This design was run with a modified .lib file in place of the original IHP SG13G2 PDK's. Gate delays, capacitances and power were changed (see the excerpt below), so these are not the results of the original IHP SG13G2. The PDK's .lef, .gds and wire RC files are unchanged.

===== config.mk =====
export PLATFORM = ihp-sg13g2
export DESIGN_NAME = line_buf_seq_flat
export DESIGN_NICKNAME = d
export VERILOG_FILES = /design/src/rtl/line_buf_seq_if.sv /design/src/rtl/line_buf_seq.sv /design/src/flat_wrapper.sv
export SDC_FILE = /design/constraint.sdc
export NUM_CORES = 1
export LEC_CHECK = 0
export ABC_AREA = 1
export BUFFER_PORTS_ARGS = -buffer_cell sg13g2_buf_2
export CAP_MARGIN = 25
export CORE_AREA = 20 20 83 86
export DETAILED_ROUTE_END_ITERATION = 7
export DIE_AREA = 0 0 103 106
export LIB_FILES = /design/modified/sg13g2_stdcell_typ_1p20V_25C.lib
export PLACE_DENSITY_LB_ADDON = 0.12
export SYNTH_ARGS = -nofsm -noshare
export SYNTH_HDL_FRONTEND = slang
export SYNTH_SLANG_ARGS = --single-unit

===== constraint.sdc =====
create_clock -name clk -period 0.8 [get_ports clk]
set_input_delay 0 -clock clk [delete_from_list [all_inputs] [get_ports clk]]
set_output_delay 0 -clock clk [all_outputs]
set_load 0.01 [all_outputs]

===== src/rtl/line_buf_seq_if.sv =====
`default_nettype none
// ============================================================================
// Module   : line_buf_seq_if
// Purpose  : Bundles the mode/strobe inputs and the buffer-control outputs
//            of the line-buffer sequencer.
// Ports    : i_mode[1:0]      requested mode (00 LOAD, 01 PROC, 10 OUT, 11 HOLD)
//            i_chblk          block-change strobe (rising edges act)
//            o_state[1:0]     registered mode
//            o_we[NBUF-1:0]   per-buffer write/read enable
//            o_memSelect      buffer index for the LOAD/OUT mux
//            o_base           PROC window base index
//            o_substate       OUT addressing substate
//            o_ld_wrap        one-cycle pulse on load-pointer wrap
//            o_wrap_cnt[15:0] load-wrap counter
// Modports : master (stimulus side), slave (sequencer side)
// Revision : 1.0 - initial release
// ============================================================================
interface line_buf_seq_if #(
  parameter int NBUF = 5,
  parameter int NSUB = 2
);
  localparam int SEL_W = $clog2(NBUF);
  localparam int SUB_W = (NSUB > 1) ? $clog2(NSUB) : 1;

  logic [1:0]       i_mode;
  logic             i_chblk;
  logic [1:0]       o_state;
  logic [NBUF-1:0]  o_we;
  logic [SEL_W-1:0] o_memSelect;
  logic [SEL_W-1:0] o_base;
  logic [SUB_W-1:0] o_substate;
  logic             o_ld_wrap;
  logic [15:0]      o_wrap_cnt;

  modport master (
    output i_mode, i_chblk,
    input  o_state, o_we, o_memSelect, o_base, o_substate, o_ld_wrap, o_wrap_cnt
  );

  modport slave (
    input  i_mode, i_chblk,
    output o_state, o_we, o_memSelect, o_base, o_substate, o_ld_wrap, o_wrap_cnt
  );
endinterface
`default_nettype wire


===== src/rtl/line_buf_seq.sv =====
`default_nettype none
// ============================================================================
// Module   : line_buf_seq
// Purpose  : Sequencer for a ring of NBUF = N+NEXTRA line buffers. LOAD
//            writes one buffer at a time, PROC enables an N-buffer window
//            that slides by STEP, OUT reads buffers out one by one, HOLD
//            freezes everything. Pointers advance on rising edges of
//            i_chblk, interpreted in the registered mode.
// Ports    : clk   clock, rising edge
//            rst   synchronous active-high reset
//            bus   line_buf_seq_if.slave (mode/strobe in, controls out)
// Macro    : LINE_BUF_SEQ_WRAP_CNT_EN - when defined, o_wrap_cnt counts
//            load-pointer wraps (mod 2^16); otherwise it is tied to 0.
// Revision : 1.0 - initial release
// ============================================================================
module line_buf_seq #(
  parameter int N      = 3,
  parameter int NEXTRA = 2,
  parameter int STEP   = 1,
  parameter int NSUB   = 2
) (
  input  wire logic     clk,
  input  wire logic     rst,
  line_buf_seq_if.slave bus
);
  localparam int NBUF  = N + NEXTRA;
  localparam int SEL_W = $clog2(NBUF);
  localparam int SUB_W = (NSUB > 1) ? $clog2(NSUB) : 1;

  localparam logic [SEL_W-1:0] SEL_MAX  = SEL_W'(NBUF - 1);
  localparam logic [SEL_W-1:0] BASE_LIM = SEL_W'(NBUF - STEP);
  localparam logic [SEL_W-1:0] STEP_V   = SEL_W'(STEP);
  localparam logic [SUB_W-1:0] SUB_MAX  = SUB_W'(NSUB - 1);

  typedef enum logic [1:0] {
    ST_LOAD = 2'b00,
    ST_PROC = 2'b01,
    ST_OUT  = 2'b10,
    ST_HOLD = 2'b11
  } state_t;

  state_t           state_q;
  logic             chblk_q;
  logic [SEL_W-1:0] ld_ptr_q;
  logic [SEL_W-1:0] base_q;
  logic [SEL_W-1:0] out_ptr_q;
  logic [SUB_W-1:0] sub_q;
  logic             ld_wrap_q;

  logic             blk_edge;
  logic [SEL_W-1:0] ld_ptr_d;
  logic [SEL_W-1:0] base_d;
  logic [SEL_W-1:0] out_ptr_d;
  logic [SUB_W-1:0] sub_d;
  logic             out_entry;
  logic [NBUF-1:0]  we;
  logic [SEL_W-1:0] mem_sel;

  assign blk_edge  = bus.i_chblk & ~chblk_q;

  assign ld_ptr_d  = (ld_ptr_q  == SEL_MAX) ? '0 : ld_ptr_q  + 1'b1;
  assign out_ptr_d = (out_ptr_q == SEL_MAX) ? '0 : out_ptr_q + 1'b1;
  assign sub_d     = (sub_q     == SUB_MAX) ? '0 : sub_q     + 1'b1;
  // Subtract the complement instead of adding STEP then reducing, so the
  // intermediate never exceeds NBUF-1 and cannot overflow SEL_W bits.
  assign base_d    = (base_q >= BASE_LIM) ? (base_q - BASE_LIM) : (base_q + STEP_V);

  // Substate bumps once per OUT entry; HOLD keeps it frozen even if the
  // next requested mode is OUT.
  assign out_entry = (state_q != ST_OUT) && (state_q != ST_HOLD) &&
                     (bus.i_mode == 2'(ST_OUT));

  // N consecutive ones starting at bit b, wrapping from bit NBUF-1 to bit 0.
  function automatic logic [NBUF-1:0] proc_mask(input logic [SEL_W-1:0] b);
    logic [NBUF-1:0] m;
    int              off;
    m = '0;
    for (int i = 0; i < NBUF; i++) begin
      off = (i >= int'(b)) ? (i - int'(b)) : (i + NBUF - int'(b));
      if (off < N) m[i] = 1'b1;
    end
    return m;
  endfunction

  always_ff @(posedge clk) begin
    if (rst) begin
      state_q   <= ST_LOAD;
      chblk_q   <= 1'b0;
      ld_ptr_q  <= '0;
      base_q    <= '0;
      out_ptr_q <= '0;
      sub_q     <= '0;
      ld_wrap_q <= 1'b0;
    end else begin
      state_q   <= state_t'(bus.i_mode);
      chblk_q   <= bus.i_chblk;
      ld_wrap_q <= 1'b0;
      // The edge is steered by the mode already registered, not by i_mode.
      if (blk_edge) begin
        case (state_q)
          ST_LOAD: begin
            ld_ptr_q  <= ld_ptr_d;
            ld_wrap_q <= (ld_ptr_q == SEL_MAX);
          end
          ST_PROC: base_q    <= base_d;
          ST_OUT:  out_ptr_q <= out_ptr_d;
          default: ;
        endcase
      end
      if (out_entry) sub_q <= sub_d;
    end
  end

  always_comb begin
    we      = '0;
    mem_sel = '0;
    case (state_q)
      ST_LOAD: begin
        we[ld_ptr_q] = 1'b1;
        mem_sel      = ld_ptr_q;
      end
      ST_PROC: we      = proc_mask(base_q);
      ST_OUT:  mem_sel = out_ptr_q;
      default: ;
    endcase
  end

`ifdef LINE_BUF_SEQ_WRAP_CNT_EN
  logic [15:0] wrap_cnt_q;

  always_ff @(posedge clk) begin
    if (rst) begin
      wrap_cnt_q <= '0;
    end else if (ld_wrap_q) begin
      wrap_cnt_q <= wrap_cnt_q + 16'd1;
    end
  end

  assign bus.o_wrap_cnt = wrap_cnt_q;
`else
  assign bus.o_wrap_cnt = 16'd0;
`endif

  assign bus.o_state     = state_q;
  assign bus.o_we        = we;
  assign bus.o_memSelect = mem_sel;
  assign bus.o_base      = base_q;
  assign bus.o_substate  = sub_q;
  assign bus.o_ld_wrap   = ld_wrap_q;
endmodule
`default_nettype wire


===== src/flat_wrapper.sv =====
// flat-port wrapper written by rule: the top's interface ports become plain ports
module line_buf_seq_flat 
#(
  parameter int N      = 3,
  parameter int NEXTRA = 2,
  parameter int STEP   = 1,
  parameter int NSUB   = 2
)
  (clk, rst, bus_i_mode, bus_i_chblk, bus_o_state, bus_o_we, bus_o_memSelect, bus_o_base, bus_o_substate, bus_o_ld_wrap, bus_o_wrap_cnt);
  line_buf_seq_if #(.NBUF(5), .NSUB(NSUB)) bus_i ();
  input  wire logic clk;
  input  wire logic rst;
  input wire logic [$bits(bus_i.i_mode)-1:0] bus_i_mode;
  input wire logic [$bits(bus_i.i_chblk)-1:0] bus_i_chblk;
  output wire logic [$bits(bus_i.o_state)-1:0] bus_o_state;
  output wire logic [$bits(bus_i.o_we)-1:0] bus_o_we;
  output wire logic [$bits(bus_i.o_memSelect)-1:0] bus_o_memSelect;
  output wire logic [$bits(bus_i.o_base)-1:0] bus_o_base;
  output wire logic [$bits(bus_i.o_substate)-1:0] bus_o_substate;
  output wire logic [$bits(bus_i.o_ld_wrap)-1:0] bus_o_ld_wrap;
  output wire logic [$bits(bus_i.o_wrap_cnt)-1:0] bus_o_wrap_cnt;
  assign bus_i.i_mode = bus_i_mode;
  assign bus_i.i_chblk = bus_i_chblk;
  assign bus_o_state = bus_i.o_state;
  assign bus_o_we = bus_i.o_we;
  assign bus_o_memSelect = bus_i.o_memSelect;
  assign bus_o_base = bus_i.o_base;
  assign bus_o_substate = bus_i.o_substate;
  assign bus_o_ld_wrap = bus_i.o_ld_wrap;
  assign bus_o_wrap_cnt = bus_i.o_wrap_cnt;
  line_buf_seq #(.N(N), .NEXTRA(NEXTRA), .STEP(STEP), .NSUB(NSUB)) u_core (.clk(clk), .rst(rst), .bus(bus_i));
endmodule

===== ihp-sg13g2_excerpts/config.mk =====
# Excerpt of ihp-sg13g2/config.mk
# The design's config.mk overrides what is set with ?=.
export DONT_USE_CELLS += \
sg13g2_lgcp_1 \
sg13g2_sighold \
sg13g2_slgcp_1 \
sg13g2_dfrbp_2
export CORE_MARGIN ?= 17.5
export PLACE_DENSITY ?= 0.65
export MIN_ROUTING_LAYER    ?= Metal2
export MAX_ROUTING_LAYER    ?= Metal5

===== ihp-sg13g2_excerpts/tech.lef =====
# Excerpt of ihp-sg13g2/lef/sg13g2_tech.lef
LAYER Metal1
  TYPE ROUTING ;
  DIRECTION HORIZONTAL ;
  PITCH 0.42 ;
  WIDTH 0.16 ;
END Metal1
LAYER Metal2
  TYPE ROUTING ;
  DIRECTION VERTICAL ;
  PITCH 0.48 ;
  WIDTH 0.20 ;
END Metal2
LAYER Metal3
  TYPE ROUTING ;
  DIRECTION HORIZONTAL ;
  PITCH 0.42 ;
  WIDTH 0.20 ;
END Metal3
LAYER Metal4
  TYPE ROUTING ;
  DIRECTION VERTICAL ;
  PITCH 0.48 ;
  WIDTH 0.20 ;
END Metal4
LAYER Metal5
  TYPE ROUTING ;
  DIRECTION HORIZONTAL ;
  PITCH 0.42 ;
  WIDTH 0.20 ;
END Metal5
# Excerpt of ihp-sg13g2/lef/sg13g2_stdcell.lef
SITE CoreSite
  CLASS CORE ;
  SIZE 0.48 BY 3.78 ;
END CoreSite

===== ihp-sg13g2_excerpts/setRC.tcl =====
# Excerpt of ihp-sg13g2/setRC.tcl
# kohm/um and pF/um, for estimates until the routed wires are extracted.
set_layer_rc -layer Metal2 -resistance 2.53519E-03 -capacitance 1.69121E-04
set_layer_rc -layer Metal3 -resistance 1.54329E-03 -capacitance 1.82832E-04
set_layer_rc -layer Metal4 -resistance 6.31424E-04 -capacitance 1.66454E-04
set_layer_rc -layer Metal5 -resistance 6.84051E-04 -capacitance 8.57431E-05
set_wire_rc -signal -resistance 2.07259E-03 -capacitance 1.73072E-04
set_wire_rc -clock -resistance 2.48603E-03 -capacitance 1.44812E-04

===== ihp-sg13g2_excerpts/modified/cells.lib =====
/* modified .lib: these are not the original PDK's values */
/* Excerpt of the modified library that the flow read. Cells: for some kinds of gate, the type with
   the most total area after synthesis (run 1). Some cells of the worst setup path after layout (run
   1) are included. Some of that path's arcs have their delay table, with only the index points near
   the path's slews and loads. Where several tables fit an arc's edges, the slowest sets its delay;
   tables that set no delay on this path are left out. The other tables are samples, cut to their
   first index points. Everything else is left out. */
/* /design/modified/sg13g2_stdcell_typ_1p20V_25C.lib (modified) */
library (sg13g2_stdcell_typ_1p20V_25C) {
  delay_model : table_lookup;
  capacitive_load_unit (1,pf);
  leakage_power_unit : "1pW";
  time_unit : "1ns";
  voltage_unit : "1V";
  nom_voltage : 1.2;
  power_lut_template (POWER_7x7ds1) {
    variable_1 : input_transition_time;
    variable_2 : total_output_net_capacitance;
  }
  lu_table_template (TIMING_DELAY_7x7ds1) {
    variable_1 : input_net_transition;
    variable_2 : total_output_net_capacitance;
  }
  power_lut_template (passive_POWER_7x1ds1) {
    variable_1 : input_transition_time;
  }
  cell (sg13g2_buf_1) {
    area : 7.2576;
    cell_leakage_power : 65.087;
    pin (X) {
      direction : "output";
      function : "A";
      internal_power () {
        related_pin : "A";
        rise_power (POWER_7x7ds1) {
          index_1 ("0.0186, 0.0966");
          index_2 ("0.001, 0.0234");
          values ( \
            "0.00588585, 0.00630815", \
            "0.00560634, 0.00595248" \
          );
        }
      }
    }
    pin (A) {
      direction : "input";
      capacitance : 0.00233129;
    }
  }
  cell (sg13g2_buf_2) {
    area : 9.072;
    pin (X) {
      direction : "output";
      function : "A";
      timing () {
        related_pin : "A";
        timing_sense : positive_unate;
        timing_type : combinational;
        cell_rise (TIMING_DELAY_7x7ds1) {
          index_1 ("0.0186, 0.0966, 0.174");
          index_2 ("0.001, 0.0468");
          values ( \
            "0.0846631, 0.190565", \
            "0.141198, 0.248732", \
            "0.177777, 0.287548" \
          );
        }
      }
    }
    pin (A) {
      direction : "input";
      capacitance : 0.00269784;
    }
  }
  cell (sg13g2_dfrbpq_1) {
    area : 48.9888;
    cell_leakage_power : 357.361;
    pin (Q) {
      direction : "output";
      function : "IQ";
    }
    pin (CLK) {
      direction : "input";
      capacitance : 0.00235423;
      internal_power () {
        rise_power (passive_POWER_7x1ds1) {
          index_1 ("0.0186, 0.0966");
          values ( \
            "0.0106049, 0.0102341" \
          );
        }
      }
    }
    pin (D) {
      direction : "input";
      capacitance : 0.00120668;
    }
    pin (RESET_B) {
      direction : "input";
      capacitance : 0.00432366;
    }
    ff (IQ,IQN) {
      clear : "RESET_B'";
      clocked_on : "CLK";
      next_state : "D";
    }
  }
  cell (sg13g2_dfrbpq_2) {
    area : 50.8032;
    pin (Q) {
      direction : "output";
      function : "IQ";
      timing () {
        related_pin : "CLK";
        timing_sense : non_unate;
        timing_type : rising_edge;
        cell_fall (TIMING_DELAY_7x7ds1) {
          index_1 ("0.0966, 0.174, 0.3294");
          index_2 ("0.001, 0.0468, 0.078");
          values ( \
            "0.216635, 0.282674, 0.319877", \
            "0.243469, 0.309503, 0.34671", \
            "0.282329, 0.348371, 0.385602" \
          );
        }
      }
    }
    pin (CLK) {
      direction : "input";
      capacitance : 0.0023622;
    }
    pin (D) {
      direction : "input";
      capacitance : 0.00120979;
    }
    pin (RESET_B) {
      direction : "input";
      capacitance : 0.00436111;
    }
    ff (IQ,IQN) {
      clear : "RESET_B'";
      clocked_on : "CLK";
      next_state : "D";
    }
  }
  cell (sg13g2_inv_1) {
    area : 5.4432;
    cell_leakage_power : 53.5527;
    pin (Y) {
      direction : "output";
      function : "!(A)";
    }
    pin (A) {
      direction : "input";
      capacitance : 0.00209324;
    }
  }
  cell (sg13g2_inv_4) {
    area : 10.8864;
    pin (Y) {
      direction : "output";
      function : "!(A)";
      timing () {
        related_pin : "A";
        timing_sense : negative_unate;
        timing_type : combinational;
        cell_rise (TIMING_DELAY_7x7ds1) {
          index_1 ("0.0186, 0.0966, 0.174");
          index_2 ("0.001, 0.0936");
          values ( \
            "0.0152061, 0.0768127", \
            "0.0282701, 0.11541", \
            "0.0345535, 0.145909" \
          );
        }
      }
    }
    pin (A) {
      direction : "input";
      capacitance : 0.0081914;
    }
  }
  cell (sg13g2_nand2_1) {
    area : 7.2576;
    cell_leakage_power : 80.4331;
    pin (Y) {
      direction : "output";
      function : "!(A*B)";
      internal_power () {
        related_pin : "B";
        rise_power (POWER_7x7ds1) {
          index_1 ("0.0186, 0.0966, 0.174");
          index_2 ("0.001, 0.0234");
          values ( \
            "0.00226342, 0.00243461", \
            "0.00208641, 0.00227666", \
            "0.0022214, 0.0022051" \
          );
        }
      }
    }
    pin (A) {
      direction : "input";
      capacitance : 0.00274163;
    }
    pin (B) {
      direction : "input";
      capacitance : 0.00282921;
    }
  }
  cell (sg13g2_nand2_2) {
    area : 10.8864;
    pin (Y) {
      direction : "output";
      function : "!(A*B)";
      timing () {
        related_pin : "A";
        timing_sense : negative_unate;
        timing_type : combinational;
        cell_fall (TIMING_DELAY_7x7ds1) {
          index_1 ("0.0186, 0.0966");
          index_2 ("0.001, 0.0468");
          values ( \
            "0.0247055, 0.114353", \
            "0.0433111, 0.151198" \
          );
        }
      }
    }
    pin (A) {
      direction : "input";
      capacitance : 0.00531204;
    }
    pin (B) {
      direction : "input";
      capacitance : 0.00542747;
    }
  }
  cell (sg13g2_nand4_1) {
    area : 10.8864;
    pin (Y) {
      direction : "output";
      function : "!(A*B*C*D)";
      timing () {
        related_pin : "A";
        timing_sense : negative_unate;
        timing_type : combinational;
        cell_fall (TIMING_DELAY_7x7ds1) {
          index_1 ("0.0186, 0.0966");
          index_2 ("0.001, 0.0234");
          values ( \
            "0.0508566, 0.210227", \
            "0.0741226, 0.239856" \
          );
        }
      }
    }
    pin (A) {
      direction : "input";
      capacitance : 0.00272748;
    }
    pin (B) {
      direction : "input";
      capacitance : 0.00285982;
    }
    pin (C) {
      direction : "input";
      capacitance : 0.00287762;
    }
    pin (D) {
      direction : "input";
      capacitance : 0.00284937;
    }
  }
  cell (sg13g2_nor2_1) {
    area : 7.2576;
    cell_leakage_power : 57.2172;
    pin (Y) {
      direction : "output";
      function : "!(A+B)";
      timing () {
        related_pin : "A";
        timing_sense : negative_unate;
        timing_type : combinational;
        cell_rise (TIMING_DELAY_7x7ds1) {
          index_1 ("0.0186, 0.0966");
          index_2 ("0.001, 0.0234");
          values ( \
            "0.0448843, 0.185021", \
            "0.0702033, 0.218323" \
          );
        }
      }
    }
    pin (A) {
      direction : "input";
      capacitance : 0.00276702;
    }
    pin (B) {
      direction : "input";
      capacitance : 0.00265634;
    }
  }
  cell (sg13g2_o21ai_1) {
    area : 9.072;
    cell_leakage_power : 63.32;
    pin (Y) {
      direction : "output";
      function : "!((A1+A2)*B1)";
      timing () {
        related_pin : "B1";
        timing_sense : negative_unate;
        timing_type : combinational;
        when : "(!A1 * A2)";
        cell_rise (TIMING_DELAY_7x7ds1) {
          index_1 ("0.0186, 0.0966");
          index_2 ("0.001, 0.0234, 0.039");
          values ( \
            "0.039317, 0.155795, 0.234227", \
            "0.074988, 0.220884, 0.301021" \
          );
        }
      }
    }
    pin (A1) {
      direction : "input";
      capacitance : 0.00259609;
    }
    pin (A2) {
      direction : "input";
      capacitance : 0.00257226;
    }
    pin (B1) {
      direction : "input";
      capacitance : 0.00247142;
    }
  }
  cell (sg13g2_tiehi) {
    area : 7.2576;
    cell_leakage_power : 38.9043;
    pin (L_HI) {
      direction : "output";
      function : "1";
    }
  }
  cell (sg13g2_xor2_1) {
    area : 14.5152;
    cell_leakage_power : 144.157;
    pin (X) {
      direction : "output";
      function : "(A^B)";
      timing () {
        related_pin : "A";
        timing_sense : non_unate;
        timing_type : combinational;
        cell_rise (TIMING_DELAY_7x7ds1) {
          index_1 ("0.0186, 0.0966, 0.174");
          index_2 ("0.001, 0.0234, 0.039");
          values ( \
            "0.0669479, 0.21736, 0.320378", \
            "0.0995671, 0.255094, 0.358447", \
            "0.119529, 0.286858, 0.391076" \
          );
        }
      }
    }
    pin (A) {
      direction : "input";
      capacitance : 0.00626234;
    }
    pin (B) {
      direction : "input";
      capacitance : 0.00559781;
    }
  }
}

# results with the modified .lib
Yosys cells after proc, flatten, opt, wreduce, memory -nomap -nowiden
Index checks and enable logic that the tools add are counted.
{ "classes": {"n_mux": 18, "bitwise": 4, "n_eq_ne": 7, "order_cmp": 13, "add_sub_neg": 15, "reduce_logical": 8} }
{ "op_table": {"columns": ["operator", "n"], "rows": [
  ["$lt A32 B3 Y1 const B", 5],
  ["$mux W32", 5],
  ["$sub A3 B3 Y4 const A", 4],
  ["$pmux W5 S2", 1],
  ["$sub A4 B3 Y5 const A", 2],
  ["$add A3 B1 Y3 const B", 3],
  ["$mux W3", 3],
  ["$sub A1 B3 Y4 const A", 2],
  ["$sub A2 B3 Y4 const A", 2],
  ["$mux W1", 7],
  ["$eq A3 B3 Y1 const B", 2],
  ["$ge A1 B3 Y1 const A", 2],
  ["$ge A2 B3 Y1 const A", 2],
  ["$pmux W3 S2", 1],
  ["$reduce_and A2 Y1", 3],
  ["$eq A2 B2 Y1 const B", 2],
  ["$lt A3 B4 Y1 const B", 1],
  ["$ne A2 B2 Y1 const B", 2],
  ["$demux W1 S3", 1],
  ["$ge A3 B1 Y1 const B", 1],
  ["$ge A3 B3 Y1 const A", 1],
  ["$ge A3 B3 Y1 const B", 1],
  ["$logic_and A1 B1 Y1", 3],
  ["$not A1 Y1", 3],
  ["other kinds (6)", 6]
]} }
{ "word_totals": {"out_inout_bits": 31, "regBits": 14, "inputBits": 5} }

Depth between registers and ports, before layout
Gate-level depths: netlist (run 1).
{ "logic_depth": {"ltp_word": 5, "ltp_mapped": 8} }

Worst setup path before layout (run 1)
No wires, ideal clock.
{ "synth_timing": {"kind": "flip-flop to flip-flop", "from": "reg u_core.state_q[1] (netlist: u_core.bus.o_state[1])", "to": "reg u_core.out_ptr_q[2]", "synth_period_minus_slack_ns": 0.681, "t_required_ns": 0.677, "path_stages_with_launch": 7, "slack_ns": 0.119, "path_buffers": 0, "setup_time_ns": 0.123, "arrival_ns": 0.558, "path_cell_list": "dfrbpq_1 nand2_2 nand2b_1 nor2_2 nand2_1 inv_1 nor2_1"} }
{ "synth_between": {"elab_chain_len": 2} }
{ "synth_lines": {"columns": ["element", "line_no", "text"], "rows": [
  ["start, declared", "line_buf_seq.sv:42", "state_t state_q;"],
  ["start signal, assigned", "line_buf_seq.sv:95", "state_q <= state_t'(bus.i_mode);"],
  ["$eq A2 B2 Y1", "line_buf_seq.sv:100", "case (state_q)"],
  ["$reduce_and A2 Y1 (no source line)", null, null],
  ["end signal, assigned", "line_buf_seq.sv:106", "ST_OUT: out_ptr_q <= out_ptr_d;"],
  ["end, declared", "line_buf_seq.sv:46", "logic [SEL_W-1:0] out_ptr_q;"]
]} }
Every way passes these cells.
A chain may end at the register's enable or synchronous reset.

Worst setup path after layout (run 1)
{ "layout_timing": {"from": "reg u_core.state_q[0] (netlist: u_core.bus.o_state[0])", "to": "out bus_o_we[2]"} }
{ "layout_between": {"elab_chain_len": 2, "word_cells_on_any_way": 3} }
{ "layout_lines": {"columns": ["element", "line_no", "text"], "rows": [
  ["$eq A2 B1 Y1 / $logic_not A2 Y1 (equally long branches)", "line_buf_seq.sv:117", "case (state_q)"],
  ["$pmux W5 S2 *", "line_buf_seq.sv:117", null],
  ["end, declared", "flat_wrapper.sv:16", "output wire logic [$bits(bus_i.o_we)-1:0] bus_o_we;"]
]} }
Every way passes the cells marked *; elsewhere a longest branch is shown, timed or not.

The excerpt's cells in the synthesized netlist (run 1)
{ "synth_cells_by_type": {"columns": ["cell", "n", "area_um2"], "rows": [
  ["dfrbpq_1", 14, 685.8],
  ["nand2_1", 38, 275.8],
  ["buf_1", 16, 116.1],
  ["nor2_1", 15, 108.9],
  ["inv_1", 18, 98.0],
  ["o21ai_1", 5, 45.4],
  ["nand2_2", 4, 43.5],
  ["nand4_1", 3, 32.7],
  ["inv_4", 2, 21.8],
  ["xor2_1", 1, 14.5],
  ["tiehi", 1, 7.3],
  ["other types (8)", 30, 275.8],
  ["all cells", 147, 1725.5]
]} }

Slew, load and delay along the final worst setup path (run 1)
Loads are pin plus wire capacitance. Wire resistance can move a delay away from a plain table lookup.
{ "layout_launch": {"kind": "flip-flop to output port", "launch_clock_arrival_ns": 0.2677} }
{ "layout_path_arcs": {"columns": ["cell", "arc", "edge_in_out", "input_wire_delay_ns", "input_transition_ns", "fanout", "load_cap_pF", "cell_delay_ns", "out_arrival_ns"], "rows": [
  ["dfrbpq_2", "CLK->Q", "rise->fall", 0.0000, 0.1070, 3, 0.0208, 0.2487, 0.5164],
  ["inv_4", "A->Y", "fall->rise", 0.0002, 0.0471, 2, 0.0141, 0.0300, 0.5466],
  ["nand2_2", "A->Y", "rise->fall", 0.0001, 0.0238, 2, 0.0147, 0.0530, 0.5997],
  ["inv_4", "A->Y", "fall->rise", 0.0001, 0.0483, 8, 0.0291, 0.0417, 0.6416],
  ["nand4_1", "A->Y", "rise->fall", 0.0003, 0.0370, 1, 0.0058, 0.0908, 0.7326],
  ["o21ai_1", "B1->Y", "fall->rise", 0.0001, 0.0890, 1, 0.0042, 0.0922, 0.8249],
  ["buf_2", "A->X", "rise->rise", 0.0000, 0.1178, 1, 0.0130, 0.1795, 1.0044]
]} }
{ "layout_capture": {"arrival_ns": 1.0046, "t_required_ns": 0.8000, "slack_ns": -0.2046} }

# results with the modified .lib
==> flow_metrics.py, run 1 <==
metrics = {
    "critical_path": {
        "worstPathRequired_ns": 0.80,
        "slowest_stage": "dfrbpq_2",
        "worstPathMaxFanout": 8,
        "r2r_start": "u_core.bus.o_state[1]",
        "critPathCaptureType": "output port",
        "start_kind": "register",
        "cp_top_family": "flip-flops",
        "crit_top_cell": "inv_4",
        "path_cells": "inv_4 -> nand2_2 -> inv_4 -> nand4_1 -> o21ai_1 -> buf_2",
        "path_class": "register to output port",
        "r2r_setup_slack_ns": -0.13,
        "critPathBufInv": 3,
        "reg2reg_depth": 9,
        "arrival_ns": 1.00,
        "timing.rr.end": "u_core.bus.o_base[1]",
        "max_stage_delay_ns": 0.25,
    },
    "sta": {
        "slew_violations": 0,
        "finalHoldViolations": 0,
        "grt_setup_unrepaired": "true",
        "finalCritPeriodShare_pct": 126,
        "period_minus_slack_ns": 1.00,
        "max_freq_ghz": 0.995,
        "fin_skew_ns": 0.00654,
        "worst_slew_pin_slew_ns": 0.204,
        "relSlewSlack_pct": 91.9,
        "tns_ns": -1.60,
        "setup_ws_ns": -0.205,
        "setup_viol": 14,
        "drv_fanout": 0,
    },
    "grt": {
        "track_usage_pct": 4.71,
        "grt_pass1_wl_um": 5690,
        "grt_max_degree": 9,
        "grt_pass1_vias": 946,
        "overflow": 0,
        "antenna_found_initial": 0,
    },
    "synth": {
        "syn_area_um2": 1730,
        "yosysSeqAreaShare_pct": 39.7,
        "synth_most_common_cell": "nand2_1",
        "synth_area_leaders": "dfrbpq_1 40%, nand2_1 16%, buf_1 6.7%",
        "synth-seq-cells": 14,
        "avgSynthCellArea_um2": 11.7,
        "synthDistinctLibCells": 19,
        "synth_top_area_share_pct": 39.7,
        "synthFlopType": "dfrbpq_1",
        "synthCells": 147,
        "synth_commonest_cells": "38 x nand2_1, 18 x inv_1, 16 x buf_1, 15 x nor2_1, 14 x dfrbpq_1",
        "yosys_warnings": 1,
        "yosys.area.top_type": "dfrbpq_1",
    },
    "floorplanning": {
        "die_h_um": 106,
        "initial_core_util_pct": 45.7,
        "core_area_um2": 3770,
        "row_count": 16,
        "die-area_um2": 10900,
        "die_w_um": 103,
        "taps": 0,
        "io_pins": 36,
    },
    "min_path": {
        "min_to": "u_core.bus.o_substate",
        "min_path_cells": 5,
        "min_from": "bus_i_mode[0]",
        "hold_class": "input port to register",
    },
    "placement": {
        "dpl_cell_area_um2": 1990,
        "place_congestion": 0.536,
        "dp_hpwl_um": 2670,
        "port_buffers": 19,
    },
    "clock_network": {
        "cts_made_buffers": 3,
        "clockBufferDepth": 2,
        "cts_tree": "done",
        "clock_latency_ns": 0.27,
        "clk_pin_slew_ns": 0.11,
        "clockRootBuffer": "buf_2",
        "cts.sinks": 14,
        "ctsHtreeMaxLevel": 1,
    },
    "pwr": {
        "cell_internal_pwr_w": 0.00113,
        "p_sw_share_pct": 19.4,
        "p_switching_w": 0.000271,
        "p_leak_nw": 64.9,
        "power.density_nw_per_um2": 583,
        "clock_power_share_pct": 14.3,
        "peakVddDrop_mv": 7.08,
        "seqPwrFrac_pct": 67.7,
        "combPwrFrac_pct": 18.0,
    },
    "run": {
        "cap_violations": 0,
    },
    "route": {
        "drtIter0Drc": 80,
        "post_drt_wl_per_cell_um": 18.1,
        "drt_wl_total_um": 3580,
        "drt_pass1_iterations": 4,
        "avgViaCountPerCell": 4.59,
        "drtAntennaViolNets": 0,
        "drc": 0,
        "vias": 908,
    },
    "status": {
        "violations": "setup timing",
        "status": "finished with violations",
    },
    "layout": {
        "area_growth_pct": 39.0,
        "finalNetCount": 205,
        "drive_above_1_share_pct": 38.9,
        "diodes": 0,
        "fin_area_um2": 2400,
    },
}
timing repair:
| action | CTS | global route |
|---|---|---|
| setup buffers | 10 | 3 |
| hold endpoints to repair | 7 | 0 |
| gates resized for setup | 21 | 28 |
| hold buffers | 5 | 0 |
| gates cloned | 0 | 0 |
| endpoints found under the setup margin | 8 | 22 |
| pin swaps | 10 | 8 |
per-stage QoR:
step / worst slack [ns] / std cells / total power, W / utilization (%) / hold WS (ns)
4_1_cts: -0.215 / 197 / 0.00138 / 59.4 / 0.0228
3_3_place_gp: 0.0697 / 179 / 0.00115 / 52.8 / 0.198
5_1_grt: -0.314 / 198 / 0.00146 / 63.6 / 0.0377
2_1_floorplan: 0.119 / 175 / 0.00110 / - / 0.0556
3_5_place_dp: 0.0507 / 179 / 0.00115 / 52.8 / 0.201
6_report: -0.205 / 198 / 0.00140 / 63.6 / 0.0274
power groups by stage:
| stage | Clock, W | Sequential [W] | Combinational, W |
|---|---|---|---|
| 2_1_floorplan | 0 | 0.000964 | 0.000141 |
| 3_3_place_gp | 0 | 0.000963 | 0.000185 |
| 3_5_place_dp | 0 | 0.000964 | 0.000185 |
| 4_1_cts | 0.000208 | 0.000943 | 0.000228 |
| 5_1_grt | 0.000234 | 0.000947 | 0.000280 |
| 6_report | 0.000200 | 0.000946 | 0.000252 |
worst max path at each step:
stage	startpoint	endpoint	cells past startpoint	slack, ns
floorplan	u_core.bus.o_state[1]	u_core.out_ptr_q[2]	6	0.12
global placement	u_core.bus.o_state[0]	bus_o_we[1]	6	0.07
detailed placement	u_core.bus.o_state[0]	bus_o_we[2]	6	0.05
CTS	u_core.bus.o_state[1]	bus_o_we[2]	6	-0.21
global route	u_core.bus.o_state[0]	bus_o_we[2]	6	-0.31
finish	u_core.bus.o_state[0]	bus_o_we[2]	6	-0.20
registers in the layout, summed over array words and instances, names as in the netlist:
name and flops:
u_core.bus.o_state 2, u_core.out_ptr_q 3, u_core.bus.o_base 3, u_core.bus.o_ld_wrap 1
u_core.bus.o_substate 1, u_core.chblk_q 1, u_core.ld_ptr_q 3
final cells by class:
class	count	area, um^2
Timing Repair Buffer	36	419
Tie cell	30	218
Multi-Input combinational cell	90	856
Inverter	25	180
Fill cell	238	1380
Sequential cell	14	699
Clock buffer	3	27.2
metal layers:
layer | track usage (%) | wire (um) | up-vias
Metal5 | 0 | 0 | -
Metal4 | 0 | 36 | 0
Metal3 | 7.18 | 1660 | 10
Metal2 | 12.5 | 1890 | 386
Metal1 | - | - | 512
layout by cell type, fill, tap and decap left out, drive strengths merged, types with 5 or more instances in the layout:
cell type  count
nand2         42
inv           25
nand3          8
buf           34
nor2          19
o21ai          5
nor3           6
dfrbpq        14
tiehi         14
tielo         16
logic make-up after synthesis:
logic type,share of synthesized area (%)
buffers and inverters,15.8
AOI/OAI and AO/OA,2.63
and+or+nand+nor,40.2
other,0.841
DFF,39.7
xor gates and xnor gates,0.841
worst min-delay path, cell delays in order:
cell,delay [ns]
buf_2,0.08
inv_1,0.03
nand3_1,0.04
xor2_1,0.08
nor2_1,0.04
Power figures use the tool's default switching activity.
==> run 2: changes to the inputs <==
==> constraint.sdc (replaced) <==
create_clock -name clk -period 0.8 [get_ports clk]
set_input_delay 0 -clock clk [delete_from_list [all_inputs] [get_ports clk]]
set_output_delay 0 -clock clk [all_outputs]
set_load 0.005 [all_outputs]
# results with the modified .lib
==> run 2 against run 1 <==
Net effect:
- the run still ends with setup timing unresolved
- power grew 0.21%
- die area is the same
- utilization grew 2.1 points
- global-route usage is essentially flat
- final area grew 3.3%
- sequential power is essentially flat
- sequential share of layout area shrank 0.84 points
- register-to-register slack lost 0.04 ns
- setup slack lost 0.0027 ns
- critical endpoint unchanged
- largest cell class unchanged
- highest routed layer unchanged
==> flow_metrics.py, run 2 (synthesis results as in run 1) <==
metrics = {
    "clock_network": {
        "clock_latency_ns": 0.27,
        "clk_pin_slew_ns": 0.10,
        "cts.sinks": 14,
        "ctsHtreeMaxLevel": 1,
        "clockRootBuffer": "buf_2",
        "cts_tree": "done",
        "cts_made_buffers": 3,
        "clockBufferDepth": 2,
    },
    "sta": {
        "hold_ws_ns": 0.0216,
        "slew_violations": 0,
        "period_minus_slack_ns": 1.01,
        "setup_viol": 16,
        "relSlewSlack_pct": 92.2,
        "finalCritPeriodShare_pct": 126,
        "grt_setup_unrepaired": "true",
        "fin_skew_ns": 0.00857,
        "max_freq_ghz": 0.993,
        "drv_fanout": 0,
        "finalHoldViolations": 0,
        "setup_ws_ns": -0.207,
        "worst_slew_pin_slew_ns": 0.195,
    },
    "grt": {
        "overflow": 0,
        "antenna_found_initial": 0,
        "grt_pass1_wl_um": 5690,
        "grt_max_degree": 9,
        "track_usage_pct": 4.70,
        "grt_pass1_vias": 948,
    },
    "placement": {
        "placed_cells": 179,
        "port_buffers": 19,
        "dp_hpwl_um": 2750,
        "post-place-ws_ns": 0.0504,
        "place_congestion": 0.536,
    },
    "min_path": {
        "hold_class": "input port to register",
        "min_from": "bus_i_mode[0]",
    },
    "critical_path": {
        "path_class": "register to output port",
        "r2r_setup_slack_ns": -0.17,
        "start_kind": "register",
        "arrival_ns": 1.01,
        "critical_path.startpoint": "u_core.bus.o_state[0]",
        "r2r_start": "u_core.bus.o_state[1]",
        "critPathCaptureType": "output port",
        "worstPathRequired_ns": 0.80,
        "worstPathMaxFanout": 8,
    },
    "pwr": {
        "p_leak_nw": 63.7,
        "power.density_nw_per_um2": 565,
        "peakVddDrop_mv": 3.33,
        "power_w": 0.00140,
    },
    "floorplanning": {
        "core_area_um2": 3770,
        "die_w_um": 103,
        "io_pins": 36,
        "row_count": 16,
        "die_h_um": 106,
        "die-area_um2": 10900,
        "initial_core_util_pct": 45.7,
        "taps": 0,
    },
    "route": {
        "drtIter0Drc": 69,
        "avgViaCountPerCell": 4.64,
        "drt_pass1_iterations": 4,
        "drc": 0,
        "drt_wl_total_um": 3850,
        "vias": 966,
        "drtAntennaViolNets": 0,
        "post_drt_wl_per_cell_um": 18.5,
    },
    "status": {
        "violations": "setup timing",
        "status": "finished with violations",
    },
    "layout": {
        "fin_cells": 208,
        "finish.utilization_pct": 65.6,
        "finalNetCount": 215,
        "drive_above_1_share_pct": 38.0,
        "area_growth_pct": 43.5,
        "layout_common_cells": "26 x nand2_1, 21 x buf_2, 17 x buf_1",
        "diodes": 0,
        "final_common_cell": "nand2_1",
    },
    "run": {
        "cap_violations": 0,
    },
}
[run 2: cell count changes in the layout (fill, tap and decap cells not counted), sizes merged]
cell,delta
dlygate4sd3,+1
buf,+9
[run 2: repair_timing]
item                                    in CTS  in global routing
setup buffers                               14                 11
pin swaps                                    8                 16
endpoints found under the setup margin       8                 21
resized for setup                           21                 28
hold buffers                                 6                  0
hold endpoints to repair                     7                  0
[run 2: area by class of cell]
cell class	instances	area, um^2
clock buffer	3	27.2
fill	216	1300
inverter	25	183
multi-input combinational	90	847
sequential	14	700
tie	30	218
timing repair buffer	46	501
[run 2: critical path: stages, from the launching register on]
cell      delay, ns
dfrbpq_2       0.24
inv_4          0.03
nand2_2        0.05
inv_4          0.04
nand4_1        0.11
o21ai_1        0.10
buf_2          0.17
[run 2: power breakdown]
group	total [W]	switching, W	internal (W)
clock network	0.000205	0.000128	0.0000773
logic	0.000249	0.000122	0.000128
registers	0.000946	0.0000177	0.000928
total	0.00140	0.000267	0.00113
[run 2: path summary, 6_finish.rpt]
kind                                               to  cells past startpoint
worst max-delay path                      bus_o_we[2]                      6
worst min-delay path            u_core.bus.o_substate                      5
worst max register to register   u_core.bus.o_base[0]                      9
worst min register to register    u_core.out_ptr_q[0]                      2
[run 2: metrics by stage]
step / TNS, ns / cell area [um^2]
after global routing: -3.24 / 2480
after floorplan: 0 / 1930
after detailed placement: 0 / 1990
final: -1.81 / 2480
after global placement: 0 / 1990
after CTS: -1.55 / 2280
[run 2: per-layer routing]
| metal | GRT usage, % | part of all wire (%) | wire length, um |
|---|---|---|---|
| Metal2 | 12.2 | 55 | 2130 |
| Metal4 | 0 | 2.0 | 76 |
| Metal5 | 0 | 0 | 0 |
| Metal3 | 7.31 | 43 | 1640 |
